Note: the PDK is modified. The flow below ran on ASAP7 with modified .lib files, in which the cells' delays, pin capacitances and power were randomly rescaled. The results are therefore not those of the original ASAP7. The other PDK files (.lef, .gds, wire RC) are unchanged.

**src/rtl/rice_core_pkg.sv**
```systemverilog
// Shared core types: pipeline-boundary result layouts and buffer limits.
package rice_core_pkg;

  localparam int RICE_CORE_BUFFER_MAX_DEPTH = 8;

  typedef enum logic [0:0] {
    STAGE_IF_ID = 1'b0,
    STAGE_ID_EX = 1'b1
  } rice_core_stage_e;

  typedef struct packed {
    logic [31:0] pc;
    logic [31:0] instr;
  } rice_core_if_id_t;

  typedef struct packed {
    logic [31:0] pc;
    logic [31:0] rs1_val;
    logic [31:0] rs2_val;
    logic [31:0] imm;
    logic [4:0]  rd;
    logic [3:0]  alu_op;
  } rice_core_id_ex_t;

  // Stages size their boundary buffer WIDTH from this so both sides agree.
  function automatic int rice_core_stage_width(input rice_core_stage_e stage);
    case (stage)
      STAGE_IF_ID: return $bits(rice_core_if_id_t);
      STAGE_ID_EX: return $bits(rice_core_id_ex_t);
      default:     return 0;
    endcase
  endfunction

endpackage

```
**src/rtl/rice_core_wrap_counter.sv**
```systemverilog
// Modulo-DEPTH pointer with increment and synchronous clear.
module rice_core_wrap_counter #(
  parameter int DEPTH = 2,
  parameter int PW    = (DEPTH > 1) ? $clog2(DEPTH) : 1
) (
  input  logic          i_clk,
  input  logic          i_rst_n,
  input  logic          i_clear,
  input  logic          i_incr,
  output logic [PW-1:0] o_ptr
);

  logic [PW-1:0] ptr_q, ptr_d;

  always_comb begin
    ptr_d = ptr_q;
    if (i_clear) begin
      ptr_d = '0;
    end else if (i_incr) begin
      ptr_d = (ptr_q == PW'(DEPTH - 1)) ? '0 : ptr_q + PW'(1);
    end
  end

  always_ff @(posedge i_clk or negedge i_rst_n) begin
    if (!i_rst_n) begin
      ptr_q <= '0;
    end else begin
      ptr_q <= ptr_d;
    end
  end

  assign o_ptr = ptr_q;

endmodule

```
**src/rtl/rice_core_pipeline_buffer.sv**
```systemverilog
// Elastic valid/ready buffer between two core pipeline stages; oldest entry
// is presented from storage registers, flush discards everything.
module rice_core_pipeline_buffer
  import rice_core_pkg::*;
#(
  parameter int WIDTH        = 32,
  parameter int DEPTH        = 2,
  parameter bit READY_BYPASS = 1'b0,
  parameter int CW           = $clog2(DEPTH + 1)
) (
  input  logic             i_clk,
  input  logic             i_rst_n,
  input  logic             i_flush,
  input  logic             i_valid,
  output logic             o_ready,
  input  logic [WIDTH-1:0] i_data,
  output logic             o_valid,
  input  logic             i_ready,
  output logic [WIDTH-1:0] o_data,
  output logic [CW-1:0]    o_count,
  output logic             o_empty,
  output logic             o_full
);

  localparam int PW = (DEPTH > 1) ? $clog2(DEPTH) : 1;

  logic [WIDTH-1:0] mem_q [DEPTH];
  logic [PW-1:0]    wr_ptr, rd_ptr;
  logic [CW-1:0]    count_q, count_d;
  logic             push, pop;

  assign o_full  = (count_q == CW'(DEPTH));
  assign o_empty = (count_q == '0);
  assign o_valid = !o_empty;
  assign o_count = count_q;

  // Bypass puts i_ready -> o_ready on a combinational path; the upstream
  // stage must budget for it.
  assign o_ready = READY_BYPASS ? (!o_full || i_ready) : !o_full;

  // Handshakes still complete during flush, but the data is dropped.
  assign push = i_valid && o_ready && !i_flush;
  assign pop  = o_valid && i_ready && !i_flush;

  rice_core_wrap_counter #(.DEPTH(DEPTH), .PW(PW)) u_wr_ptr (
    .i_clk   (i_clk),
    .i_rst_n (i_rst_n),
    .i_clear (i_flush),
    .i_incr  (push),
    .o_ptr   (wr_ptr)
  );

  rice_core_wrap_counter #(.DEPTH(DEPTH), .PW(PW)) u_rd_ptr (
    .i_clk   (i_clk),
    .i_rst_n (i_rst_n),
    .i_clear (i_flush),
    .i_incr  (pop),
    .o_ptr   (rd_ptr)
  );

  always_comb begin
    count_d = count_q;
    if (i_flush) begin
      count_d = '0;
    end else if (push && !pop) begin
      count_d = count_q + CW'(1);
    end else if (pop && !push) begin
      count_d = count_q - CW'(1);
    end
  end

  always_ff @(posedge i_clk or negedge i_rst_n) begin
    if (!i_rst_n) begin
      count_q <= '0;
    end else begin
      count_q <= count_d;
    end
  end

  always_ff @(posedge i_clk or negedge i_rst_n) begin
    if (!i_rst_n) begin
      for (int i = 0; i < DEPTH; i++) begin
        mem_q[i] <= '0;
      end
    end else if (push) begin
      mem_q[wr_ptr] <= i_data;
    end
  end

  // Head is read straight out of storage registers: no i_data fall-through.
  assign o_data = mem_q[rd_ptr];

endmodule
```
**config.mk**
```make
export PLATFORM = asap7
export DESIGN_NAME = rice_core_pipeline_buffer
export DESIGN_NICKNAME = d
export VERILOG_FILES = /design/src/rtl/rice_core_pkg.sv /design/src/rtl/rice_core_wrap_counter.sv /design/src/rtl/rice_core_pipeline_buffer.sv
export SDC_FILE = /design/constraint.sdc
export NUM_CORES = 1
export LEC_CHECK = 0
export BUFFER_PORTS_ARGS = -buffer_cell BUFx3_ASAP7_75t_R
export CAP_MARGIN = 20
export CORE_MARGIN = 1
export CORE_UTILIZATION = 40
export CORNER = WC
export CTS_CLUSTER_SIZE = 8
export DETAILED_ROUTE_END_ITERATION = 8
export PLACE_DENSITY = 0.73
export REMOVE_ABC_BUFFERS = 1
export SETUP_SLACK_MARGIN = 50.0
export SYNTH_ARGS = -nofsm -noshare
export SYNTH_HDL_FRONTEND = slang
export SYNTH_SLANG_ARGS = --single-unit
export WC_NLDM_LIB_FILES = /design/modified/asap7sc7p5t_AO_RVT_SS_nldm_211120.lib /design/modified/asap7sc7p5t_INVBUF_RVT_SS_nldm_220122.lib /design/modified/asap7sc7p5t_OA_RVT_SS_nldm_211120.lib /design/modified/asap7sc7p5t_SIMPLE_RVT_SS_nldm_211120.lib /design/modified/asap7sc7p5t_SEQ_RVT_SS_nldm_220123.lib
```
**constraint.sdc**
```tcl
# times in ps, capacitances in fF
create_clock -name i_clk -period 737 [get_ports i_clk]
set_clock_uncertainty 15 [all_clocks]
set_input_delay 73.7 -clock i_clk [delete_from_list [all_inputs] [get_ports i_clk]]
set_output_delay 73.7 -clock i_clk [all_outputs]
set_load 0.5 [all_outputs]
```
**asap7_excerpts/config.mk**
```make
# Excerpt of asap7/config.mk
# A value set with ?= is a default, which the design's own settings replace.
export DONT_USE_CELLS          = *x1p*_ASAP7* *xp*_ASAP7*
export DONT_USE_CELLS          += SDF* ICG*
export IO_PLACER_H             ?= M4
export IO_PLACER_V             ?= M5
export PLACE_DENSITY ?= 0.60
export MIN_ROUTING_LAYER       ?= M2
export MIN_CLK_ROUTING_LAYER   ?= M4
export MAX_ROUTING_LAYER       ?= M7
```
**asap7_excerpts/tech.lef**
```lef
# Excerpt of asap7/lef/asap7_tech_1x_201209.lef
LAYER M2
  TYPE ROUTING ;
  DIRECTION HORIZONTAL ;
  WIDTH 0.018 ;
  PITCH 0.045 0.036 ;
END M2
LAYER M3
  TYPE ROUTING ;
  DIRECTION VERTICAL ;
  PITCH 0.036 ;
  WIDTH 0.018 ;
END M3
LAYER M4
  TYPE ROUTING ;
  DIRECTION HORIZONTAL ;
  PITCH 0.048 ;
  WIDTH 0.024 ;
END M4
LAYER M5
  TYPE ROUTING ;
  DIRECTION VERTICAL ;
  PITCH 0.048 ;
  WIDTH 0.024 ;
END M5
LAYER M6
  TYPE ROUTING ;
  DIRECTION HORIZONTAL ;
  PITCH 0.064 ;
  WIDTH 0.032 ;
END M6
LAYER M7
  TYPE ROUTING ;
  DIRECTION VERTICAL ;
  PITCH 0.064 ;
  WIDTH 0.032 ;
  TYPE ROUTING ;
  DIRECTION VERTICAL ;
END M7
# Excerpt of asap7/lef/asap7sc7p5t_28_R_1x_220121a.lef
SITE asap7sc7p5t
  CLASS CORE ;
  SIZE 0.054 BY 0.270 ;
END asap7sc7p5t
```
**asap7_excerpts/setRC.tcl**
```tcl
# Excerpt of asap7/setRC.tcl
# kohm/um and fF/um, for estimates until the routed wires are extracted.
set_layer_rc -layer M2 -resistance 4.62311E-02 -capacitance 1.84542E-01
set_layer_rc -layer M3 -resistance 3.63251E-02 -capacitance 1.53955E-01
set_layer_rc -layer M4 -resistance 2.03083E-02 -capacitance 1.89434E-01
set_layer_rc -layer M5 -resistance 1.93005E-02 -capacitance 1.71593E-01
set_layer_rc -layer M6 -resistance 1.18619E-02 -capacitance 1.76146E-01
set_layer_rc -layer M7 -resistance 1.25311E-02 -capacitance 1.47030E-01
set_wire_rc -signal -resistance 3.23151E-02 -capacitance 1.73323E-01
set_wire_rc -clock -resistance 5.13971E-02 -capacitance 1.44549E-01
```
**asap7_excerpts/modified/cells.lib**
```liberty
/* Modified .lib (not the original ASAP7 values) */
/* Excerpt of the modified library that the flow read. Cells: for some kinds of gate, the type with
   the most instances after synthesis. Some cells of the worst setup path after layout are included.
   Delay tables are given for some arcs of that path, cut to the rows and columns near its slews and
   loads. The other tables are samples, cut to their first index points. Units and nominal
   conditions, the same in each file, are given once. Other cells, attributes and tables are
   omitted. */
/* /design/modified/asap7sc7p5t_AO_RVT_SS_nldm_211120.lib (modified) */
library (asap7sc7p5t_AO_RVT_SS_nldm_211120) {
  delay_model : table_lookup;
  capacitive_load_unit (1,ff);
  leakage_power_unit : "1pW";
  time_unit : "1ps";
  voltage_unit : "1V";
  nom_voltage : 0.63;
  lu_table_template (delay_template_7x7_x1) {
    variable_1 : input_net_transition;
    variable_2 : total_output_net_capacitance;
  }
  power_lut_template (power_template_7x7_x1) {
    variable_1 : input_transition_time;
    variable_2 : total_output_net_capacitance;
  }
  cell (AO21x2_ASAP7_75t_R) {
    area : 0.10206;
    leakage_power () {
      value : 4949.1;
    }
    pin (Y) {
      direction : output;
      function : "(A1 * A2) + (B)";
      timing () {
        related_pin : "A2";
        timing_sense : positive_unate;
        timing_type : combinational;
        cell_rise (delay_template_7x7_x1) {
          index_1 ("160, 320");
          index_2 ("1.44, 2.88");
          values ( \
            "72.51, 79.2127", \
            "93.1435, 100.886" \
          );
        }
      }
      internal_power () {
        related_pin : "B";
        when : "(!A1 * !A2)";
        rise_power (power_template_7x7_x1) {
          index_1 ("5, 10, 20");
          index_2 ("1.44, 2.88");
          values ( \
            "0.170665, 0.178239", \
            "0.168366, 0.175849", \
            "0.162639, 0.169337" \
          );
        }
      }
    }
    pin (A1) {
      direction : input;
      capacitance : 0.602495;
    }
    pin (A2) {
      direction : input;
      capacitance : 0.619733;
    }
    pin (B) {
      direction : input;
      capacitance : 0.620437;
    }
  }
}
/* /design/modified/asap7sc7p5t_INVBUF_RVT_SS_nldm_220122.lib (modified) */
library (asap7sc7p5t_INVBUF_RVT_SS_nldm_211120) {
  lu_table_template (delay_template_7x7_x1) {
    variable_1 : input_net_transition;
    variable_2 : total_output_net_capacitance;
  }
  cell (BUFx2_ASAP7_75t_R) {
    area : 0.0729;
    leakage_power () {
      value : 3903.81;
    }
    pin (Y) {
      direction : output;
      function : "A";
      timing () {
        related_pin : "A";
        timing_sense : positive_unate;
        timing_type : combinational;
        cell_rise (delay_template_7x7_x1) {
          index_1 ("5, 10, 20");
          index_2 ("1.44, 2.88");
          values ( \
            "19.0375, 23.1697", \
            "20.5173, 24.668", \
            "23.3197, 27.4329" \
          );
        }
      }
    }
    pin (A) {
      direction : input;
      capacitance : 0.58754;
    }
  }
  cell (INVx1_ASAP7_75t_R) {
    area : 0.04374;
    leakage_power () {
      value : 1081.95;
    }
    pin (Y) {
      direction : output;
      function : "!A";
    }
    pin (A) {
      direction : input;
      capacitance : 0.497739;
    }
  }
  cell (INVx2_ASAP7_75t_R) {
    area : 0.05832;
    pin (Y) {
      direction : output;
      function : "!A";
      timing () {
        related_pin : "A";
        timing_sense : negative_unate;
        timing_type : combinational;
        cell_fall (delay_template_7x7_x1) {
          index_1 ("80, 160, 320");
          index_2 ("11.52, 23.04, 46.08");
          values ( \
            "56.5831, 82.6901, 133.853", \
            "78.2579, 111.029, 163.504", \
            "107.608, 154.094, 220.138" \
          );
        }
      }
    }
    pin (A) {
      direction : input;
      capacitance : 0.95405;
    }
  }
}
/* /design/modified/asap7sc7p5t_OA_RVT_SS_nldm_211120.lib (modified) */
library (asap7sc7p5t_OA_RVT_SS_nldm_211120) {
  lu_table_template (delay_template_7x7_x1) {
    variable_1 : input_net_transition;
    variable_2 : total_output_net_capacitance;
  }
  cell (OA21x2_ASAP7_75t_R) {
    area : 0.10206;
    leakage_power () {
      value : 3918.22;
    }
    pin (Y) {
      direction : output;
      function : "(A1 * B) + (A2 * B)";
      timing () {
        related_pin : "A1";
        timing_sense : positive_unate;
        timing_type : combinational;
        cell_rise (delay_template_7x7_x1) {
          index_1 ("5, 10");
          index_2 ("1.44, 2.88");
          values ( \
            "37.4447, 44.6394", \
            "39.3432, 46.5479" \
          );
        }
      }
    }
    pin (A1) {
      direction : input;
      capacitance : 0.430924;
    }
    pin (A2) {
      direction : input;
      capacitance : 0.456056;
    }
    pin (B) {
      direction : input;
      capacitance : 0.446551;
    }
  }
}
/* /design/modified/asap7sc7p5t_SIMPLE_RVT_SS_nldm_211120.lib (modified) */
library (asap7sc7p5t_SIMPLE_RVT_SS_nldm_211120) {
  lu_table_template (delay_template_7x7_x1) {
    variable_1 : input_net_transition;
    variable_2 : total_output_net_capacitance;
  }
  power_lut_template (power_template_7x7_x1) {
    variable_1 : input_transition_time;
    variable_2 : total_output_net_capacitance;
  }
  cell (AND3x1_ASAP7_75t_R) {
    area : 0.08748;
    leakage_power () {
      value : 3015.6;
    }
    pin (Y) {
      direction : output;
      function : "(A * B * C)";
      timing () {
        related_pin : "A";
        timing_sense : positive_unate;
        timing_type : combinational;
        cell_rise (delay_template_7x7_x1) {
          index_1 ("5, 10");
          index_2 ("0.72, 1.44");
          values ( \
            "31.0685, 36.7203", \
            "32.2412, 37.8597" \
          );
        }
      }
      internal_power () {
        related_pin : "C";
        rise_power (power_template_7x7_x1) {
          index_1 ("5, 10");
          index_2 ("0.72, 1.44, 2.88");
          values ( \
            "0.0912712, 0.0946629, 0.0981503", \
            "0.089093, 0.0924094, 0.0958933" \
          );
        }
      }
    }
    pin (A) {
      direction : input;
      capacitance : 0.691322;
    }
    pin (B) {
      direction : input;
      capacitance : 0.644028;
    }
    pin (C) {
      direction : input;
      capacitance : 0.643032;
    }
  }
  cell (NAND2x1_ASAP7_75t_R) {
    area : 0.08748;
    leakage_power () {
      value : 1764.43;
    }
    pin (Y) {
      direction : output;
      function : "(!A) + (!B)";
    }
    pin (A) {
      direction : input;
      capacitance : 0.860156;
    }
    pin (B) {
      direction : input;
      capacitance : 0.859733;
    }
  }
  cell (NAND2x2_ASAP7_75t_R) {
    area : 0.1458;
    pin (Y) {
      direction : output;
      function : "(!A) + (!B)";
      timing () {
        related_pin : "A";
        timing_sense : negative_unate;
        timing_type : combinational;
        cell_rise (delay_template_7x7_x1) {
          index_1 ("160, 320");
          index_2 ("23.04, 46.08");
          values ( \
            "168.878, 255.288", \
            "230.985, 328.628" \
          );
        }
      }
    }
    pin (A) {
      direction : input;
      capacitance : 1.66583;
    }
    pin (B) {
      direction : input;
      capacitance : 1.77718;
    }
  }
  cell (NOR2x1_ASAP7_75t_R) {
    area : 0.08748;
    leakage_power () {
      value : 3151.39;
    }
    pin (Y) {
      direction : output;
      function : "(!A * !B)";
      timing () {
        related_pin : "A";
        timing_sense : negative_unate;
        timing_type : combinational;
        cell_rise (delay_template_7x7_x1) {
          index_1 ("5, 10, 20");
          index_2 ("0.72, 1.44");
          values ( \
            "13.3869, 17.851", \
            "14.9537, 19.4509", \
            "17.6661, 22.1969" \
          );
        }
      }
    }
    pin (A) {
      direction : input;
      capacitance : 1.03423;
    }
    pin (B) {
      direction : input;
      capacitance : 1.05122;
    }
  }
  cell (OR3x1_ASAP7_75t_R) {
    area : 0.08748;
    leakage_power () {
      value : 1610.33;
    }
    pin (Y) {
      direction : output;
      function : "(A) + (B) + (C)";
      timing () {
        related_pin : "A";
        timing_sense : positive_unate;
        timing_type : combinational;
        cell_rise (delay_template_7x7_x1) {
          index_1 ("5, 10");
          index_2 ("0.72, 1.44");
          values ( \
            "12.898, 16.1656", \
            "14.0673, 17.3509" \
          );
        }
      }
    }
    pin (A) {
      direction : input;
      capacitance : 0.52172;
    }
    pin (B) {
      direction : input;
      capacitance : 0.485358;
    }
    pin (C) {
      direction : input;
      capacitance : 0.485853;
    }
  }
  cell (TIEHIx1_ASAP7_75t_R) {
    area : 0.04374;
    leakage_power () {
      value : 1.78306;
    }
    pin (H) {
      direction : output;
      function : "1";
    }
  }
}
/* /design/modified/asap7sc7p5t_SEQ_RVT_SS_nldm_220123.lib (modified) */
library (asap7sc7p5t_SEQ_RVT_SS_nldm_220123) {
  lu_table_template (delay_template_7x7) {
    variable_1 : input_net_transition;
    variable_2 : total_output_net_capacitance;
  }
  power_lut_template (passive_power_template_7x1) {
    variable_1 : input_transition_time;
  }
  cell (DFFASRHQNx1_ASAP7_75t_R) {
    area : 0.37908;
    leakage_power () {
      value : 7768.52;
    }
    pin (QN) {
      direction : output;
      function : "IQN";
      timing () {
        related_pin : "CLK";
        timing_sense : non_unate;
        timing_type : rising_edge;
        cell_rise (delay_template_7x7) {
          index_1 ("20, 40");
          index_2 ("11.52, 23.04");
          values ( \
            "139.154, 202.267", \
            "145.095, 208.281" \
          );
        }
      }
    }
    pin (CLK) {
      direction : input;
      capacitance : 0.546817;
      internal_power () {
        when : "(!D * !RESETN * !SETN * !QN)";
        rise_power (passive_power_template_7x1) {
          index_1 ("5, 10, 20");
          values ( \
            "0.235617, 0.233873, 0.231109" \
          );
        }
      }
    }
    pin (D) {
      direction : input;
      capacitance : 0.665042;
    }
    pin (RESETN) {
      direction : input;
      capacitance : 0.887072;
    }
    pin (SETN) {
      direction : input;
      capacitance : 1.29328;
    }
    ff (IQN,IQNN) {
      clear : "!SETN";
      clocked_on : "CLK";
      next_state : "!D";
      preset : "!RESETN";
    }
  }
}
```
# results with the modified .lib
== After elaboration in Yosys (flattened, before gate mapping) ==
Cells that the tools add are included.
Word-level totals
  register bits: 68
  input bits: 37
  output and inout bits: 38
  word-level logic and storage cells: 46
Cells by class
  add/sub/neg operators: 4
  $lt $le $gt $ge: 3
  equality and inequality tests: 1
  multiplexer cells: 15
  bitwise logic cells: 2
  reduce and logical (&&, ||, !) cells: 16
Operator list (count)
  two-way mux 32 bit: 4
  bitwise mux 64 bit: 1
  demux 32 bit (select 1 bit): 1
  logical AND 1 bit: 7
  two-way mux 1 bit: 6
  two-way mux 2 bit: 3
  zero test 1 bit: 5
  greater-or-equal comparator 2 bit, second input constant: 2
  inverter 1 -> 2 bit: 2
  nonzero test 2 bit: 2
  nonzero test 3 bit: 1
  adder 1 bit, second input constant: 2
  adder 2 x 1 -> 2 bit, second input constant: 1
  == test 2 bit, second input constant: 1
  zero test 2 bit: 1
  less-than comparator 2 x 1 -> 1 bit, second input constant: 1
  subtractor 2 x 1 -> 2 bit, second input constant: 1

== Logic depth before layout (Yosys ltp) ==
  depth after elaboration: 9
  depth in mapped cells: 6
  mapped depth without buffers: 4

== By module ==
Synthesis repeated with hierarchy kept, for this count alone.
Second synthesis, totals
  cell total of the unflattened synthesis: 352
  area total of the unflattened synthesis: 52.109 sq um
By module, submodules not included
  rice_core_pipeline_buffer: instances 1, cells each 342, area an instance 50.534 sq um, seq. area each 25.019 sq um
  rice_core_wrap_counter: instances 2, cells each 5, area an instance 0.787 sq um, seq. area each 0.379 sq um

== Worst setup path after synthesis ==
OpenSTA, ideal clock, no wires.
  path type: register -> register
  start point: reg count_q[0] (netlist: o_count[0])
  end point: reg mem_q[32] in the netlist's numbering
  library setup time: 29.5 ps
  data arrival time: 314.8 ps
  data required time: 692.5 ps
  setup slack: 377.7 ps
  cell stages (with the launch flop): 6
  buffers on the path: 1
  period minus slack after synthesis: 359.3 ps
  path through: DFFASRHQNx1 > INVx4 > OA211x2 > NAND2x2 > BUFx4f > AO21x2
On the way
  word-level cells in the longest chain between the ends: 4
RTL lines
  from (decl): line rice_core_pipeline_buffer.sv:29  | logic [CW-1:0] count_q, count_d;
  from (signal assigned): line rice_core_pipeline_buffer.sv:76  | count_q <= count_d;
  == test 2 bit: line rice_core_pipeline_buffer.sv:32  | assign o_full = (count_q == CW'(DEPTH));
  zero test 1 bit: line rice_core_pipeline_buffer.sv:39  | assign o_ready = READY_BYPASS ? (!o_full || i_ready) : !o_full;
  logical AND 1 bit (2 in a row): line rice_core_pipeline_buffer.sv:42  | assign push = i_valid && o_ready && !i_flush;
  to (signal, indexed assignment): line rice_core_pipeline_buffer.sv:86  | mem_q[wr_ptr] <= i_data;
  to (decl): line rice_core_pipeline_buffer.sv:27  | logic [WIDTH-1:0] mem_q [DEPTH];
Every way passes these cells.
A chain may end at the register's enable or synchronous reset.

== Worst setup path after layout ==
  start point: reg u_wr_ptr.ptr_q (netlist: u_wr_ptr.o_ptr)
  end point: reg mem_q[7] in the netlist's numbering
On the way
  word-level cells in the longest chain between the ends: 6
  elaborated cells between the ends (all ways): 7
  classes of those cells: order compare (2); mux (3); bitwise (1); reduce/logical (1)
RTL lines
  from (decl): line rice_core_wrap_counter.sv:13  | logic [PW-1:0] ptr_q, ptr_d;
  from (signal assigned): line rice_core_wrap_counter.sv:28  | ptr_q <= ptr_d;
  inverter 1 -> 2 bit (implied by the code) (*): line rice_core_pipeline_buffer.sv:86
  greater-or-equal comparator 2 bit (implied by the code) or less-than comparator 2 x 1 -> 1 bit (tied branches): line rice_core_pipeline_buffer.sv:86
  logical AND 1 bit (implied by the code): line rice_core_pipeline_buffer.sv:86
  two-way mux 32 bit (implied by the code): line rice_core_pipeline_buffer.sv:86
  demux 32 bit (select 1 bit) (*): line rice_core_pipeline_buffer.sv:86
  bitwise mux 64 bit (*): line rice_core_pipeline_buffer.sv:86
Mark *: on every way between the ends. The rest lies on a longest branch, timed or not.

== Cells and area after synthesis, for the excerpt's cell types ==
Cells by type
  DFFASRHQNx1: count 68, area of all instances 25.777 sq um
  INVx1: count 68, area of all instances 2.974 sq um
  AND3x1: count 66, area of all instances 5.774 sq um
  AO21x2: count 62, area of all instances 6.328 sq um
  NAND2x1: count 36, area of all instances 3.149 sq um
  OA21x2: count 35, area of all instances 3.572 sq um
  BUFx2: count 8, area of all instances 0.583 sq um
  OR3x1: count 3, area of all instances 0.262 sq um
  INVx2: count 3, area of all instances 0.175 sq um
  NAND2x2: count 2, area of all instances 0.292 sq um
  NOR2x1: count 1, area of all instances 0.087 sq um
  TIEHIx1: count 1, area of all instances 0.044 sq um
  types not in the excerpt (9): count 28, area of all instances 4.112 sq um
  total: count 381, area of all instances 53.130 sq um

== Worst setup path after layout, arc by arc ==
With extracted wires. A load is pins plus wire; the timer also models wire resistance, so a delay can differ from the table's value at that load.
Start of the path
  path type: register -> register
  clock arrival at the launching flip-flop: 70.9 ps
Arcs
  DFFASRHQNx1: timing arc CLK->QN, edges rise->rise, input wire delay 0.0 ps, input slew 26.9 ps, load capacitance 15.13 fF, arc delay 159.8 ps
  INVx2: timing arc A->Y, edges rise->fall, input wire delay 2.1 ps, input slew 203.6 ps, load capacitance 30.09 fF, arc delay 137.5 ps
  NAND2x2: timing arc A->Y, edges fall->rise, input wire delay 5.6 ps, input slew 182.2 ps, load capacitance 27.27 fF, arc delay 192.3 ps
  AO21x2: timing arc A2->Y, edges rise->rise, input wire delay 3.7 ps, input slew 276.8 ps, load capacitance 0.86 fF, arc delay 84.6 ps
At the end point
  data arrival time: 656.6 ps
  data required time: 766.4 ps
  setup slack: 109.8 ps

# results with the modified .lib
==> results.rst <==
.. list-table::
   :header-rows: 1

   * - Metric
     - Value
   * - Status
     - finished clean
   * - Dominant register cell in the synthesized netlist
     - DFFASRHQNx1_ASAP7_75t_R
   * - Smallest hold slack
     - 10.0 ps
   * - Crit. End Element
     - flip-flop
   * - Setup slack on the worst flop-to-flop path
     - 110 ps
   * - Final setup vio count
     - 0
   * - Startpoint kind of the worst setup timing path
     - flip-flop
   * - Leakage Power
     - 1.16 uW
   * - Fin crit share
     - 0.851
   * - Count of pins over their slew limit
     - 0
   * - Top-level I/O count
     - 75
   * - Via Count
     - 3759
   * - Leading post-synthesis cells by cell area
     - DFFASRHQNx1_ASAP7_75t_R, AO21x2_ASAP7_75t_R, AND3x1_ASAP7_75t_R
   * - Count of mapped cells out of synthesis
     - 381
   * - Residual antenna-violating net count after detailed routing
     - 0
   * - Critical path required time
     - 766 ps
   * - M4 wire length
     - 106 um
   * - Worst endpoint data arrival time
     - 657 ps
   * - Die height
     - 13.5 um
   * - Signed area change from the synthesized netlist to the final layout
     - 18.8%
   * - Fraction of final layout cells sized beyond drive strength 1
     - 0.387
   * - GRT Total Usage
     - 0.0725
   * - Die span in x
     - 13.5 um
   * - Sinks on Clock Net
     - 68
   * - Resize count post-CTS
     - 0
   * - Overall power consumption
     - 265 uW
   * - Vias in the first global route
     - 3562
   * - M3 layer wire length in the routed design
     - 492 um
   * - Via density per instance
     - 6.29
   * - Synth Register Bits
     - 68
   * - Routed length on M2
     - 405 um
   * - DR DRC count
     - 0
   * - Worst-case clock buffer depth
     - 2
   * - Weighted congestion at the end of routability-driven global placement
     - 0.530
   * - Hold WC Path Type
     - primary input to async pin
   * - Highest net fanout along the worst path
     - 33
   * - Maximum number of pins on one net before global-route repair
     - 49
   * - Fmax
     - 1.59 GHz
   * - Hpwl dp
     - 705 um
   * - Clock root buffer
     - BUFx4_ASAP7_75t_R
   * - Global-route congestion overflow total
     - 0
   * - Clock buffer count from CTS
     - 9
   * - Summed instance area of the synthesized netlist
     - 53.1 um2
   * - Cell Pwr Density
     - 4190 mW/mm2
   * - Number of distinct library cells after synthesis
     - 21
   * - Number of hold-repair buffers added at the cts stage
     - 1
   * - TritonCTS clock tree
     - done
   * - Clock-pin slew on the worst setup and hold paths
     - 27 ps
   * - Cell taking the most area after synthesis
     - DFFASRHQNx1_ASAP7_75t_R
   * - Routed wire length
     - 1050 um
   * - Core region area
     - 130 um2
   * - Seq/Total Area, Yosys
     - 0.485
   * - Routed len/inst
     - 1.75 um
   * - Filler cell count in the final layout
     - 700
   * - Unrepaired setup endpoints after global routing
     - false
   * - Starting DRC count in detailed routing
     - 92
   * - Ys Warns
     - 1
   * - Number of max-cap violations
     - 0
   * - CTS HTree Levels
     - 3
   * - Iteration count of the initial detailed-routing pass
     - 3
   * - Highest ir drop seen on vdd
     - 1110 uV
   * - Yosys top cell area share
     - 0.485
   * - Top post-synthesis cells by count
     - DFFASRHQNx1_ASAP7_75t_R, INVx1_ASAP7_75t_R, AND3x1_ASAP7_75t_R
   * - Actual slew at the worst max-slew pin
     - 277 ps
   * - Final hold violation count
     - 0
   * - Worst-skew pair later-pin latency
     - 71 ps
   * - Final total negative setup slack
     - 0 ps
   * - Share of synthesized flip-flops with an asynchronous set or reset
     - 1.00
   * - First-pass GRT wire length
     - 1670 um
   * - # diodes
     - 0
   * - Area of the die
     - 183 um2
   * - Slew headroom
     - 0.135
   * - Average instance area after synthesis
     - 0.139 um2
   * - Standard-cell rows
     - 42
   * - Post-CTS Setup Bufs
     - 0
   * - Port-buffer cells
     - 74
   * - Final critical delay including setup and external delays
     - 627 ps
   * - Critical path class
     - flip-flop to flip-flop
   * - Nets
     - 548
   * - Starting density of the core
     - 0.409
[power by group]
| part | internal, uW | switching [uW] |
|---|---|---|
| Combinational | 55.2 | 36.5 |
| Clock | 23.7 | 33.3 |
| Sequential | 106 | 9.10 |
| Total | 185 | 78.9 |
[cell families after synthesis]
group,share of synthesized area
AND/OR/NAND/NOR,0.180
AO/OA/AOI/OAI,0.203
buffers and inverters,0.131
flip-flops,0.485
other,0.000823
[metal layers]
layer  vias to the layer above  track usage  share of wire
M7                           -            0              0
M1                        1413            -              -
M6                           0            0              0
M2                        2061        0.164           0.39
M3                         238        0.139           0.47
M5                           0       0.0305          0.042
M4                          47       0.0238           0.10
[critical path, stage by stage, from the launching register on]
cell	delay (ps)
DFFASRHQNx1_ASAP7_75t_R	160
INVx2_ASAP7_75t_R	138
NAND2x2_ASAP7_75t_R	192
AO21x2_ASAP7_75t_R	85
[sequential cells by signal, indices dropped and copies added (netlist names)]
signal          flops
o_count             2
u_rd_ptr.o_ptr      1
u_wr_ptr.o_ptr      1
mem_q              64
[worst paths after layout]
| kind | from | end | depth (start not counted) |
|---|---|---|---|
| worst max-delay path | u_wr_ptr.o_ptr | mem_q[7] | 3 |
| worst min-delay path | i_rst_n | mem_q[3] | 1 |
| worst max register to register | u_wr_ptr.o_ptr | mem_q[7] | 3 |
| worst min register to register | mem_q[1] | mem_q[1] | 2 |
| max in group asynchronous | i_rst_n | mem_q[0] | 2 |
| min in group i_clk | i_flush | o_count[0] | 3 |
[per-stage QoR]
step                 util  cells  worst slack [ps]  area [um2]
finish              0.486    598               110        63.1
global route        0.486    598              91.7        63.1
CTS                 0.486    598               117        63.1
detailed placement  0.475    583               123        61.6
global placement    0.475    583               127        61.6
floorplan               -    421              75.6        52.3
[final cells by class]
class	instances	area (um2)	area share
Multi-Input combinational cell	213	20.3	0.322
Tie cell	68	2.97	0.0471
Sequential cell	68	25.8	0.409
Clock inverter	2	0.190	0.00300
Clock buffer	12	1.22	0.0194
Tap cell	84	2.45	0.0388
Timing Repair Buffer	79	6.91	0.110
Inverter	72	3.24	0.0513
[cell usage in the layout (no fill, tap or decap)]
cell	synthesis	layout
NAND2x1_ASAP7_75t_R	36	36
AO21x2_ASAP7_75t_R	62	62
BUFx3_ASAP7_75t_R	6	74
BUFx4f_ASAP7_75t_R	3	2
AO21x1_ASAP7_75t_R	2	2
BUFx6f_ASAP7_75t_R	3	1
NOR2x1_ASAP7_75t_R	1	1
AND3x1_ASAP7_75t_R	66	66
INVx4_ASAP7_75t_R	1	2
OA211x2_ASAP7_75t_R	3	3
INVx5_ASAP7_75t_R	0	1
TIEHIx1_ASAP7_75t_R	1	68
INVx2_ASAP7_75t_R	3	3
BUFx2_ASAP7_75t_R	8	5
OA21x2_ASAP7_75t_R	35	35
BUFx4_ASAP7_75t_R	0	9
DFFASRHQNx1_ASAP7_75t_R	68	68
OR3x1_ASAP7_75t_R	3	3
INVx1_ASAP7_75t_R	68	68
AOI21x1_ASAP7_75t_R	2	2
OAI21x1_ASAP7_75t_R	1	1
NAND2x2_ASAP7_75t_R	2	2
Note: power is estimated with default switching activity, not from simulation.
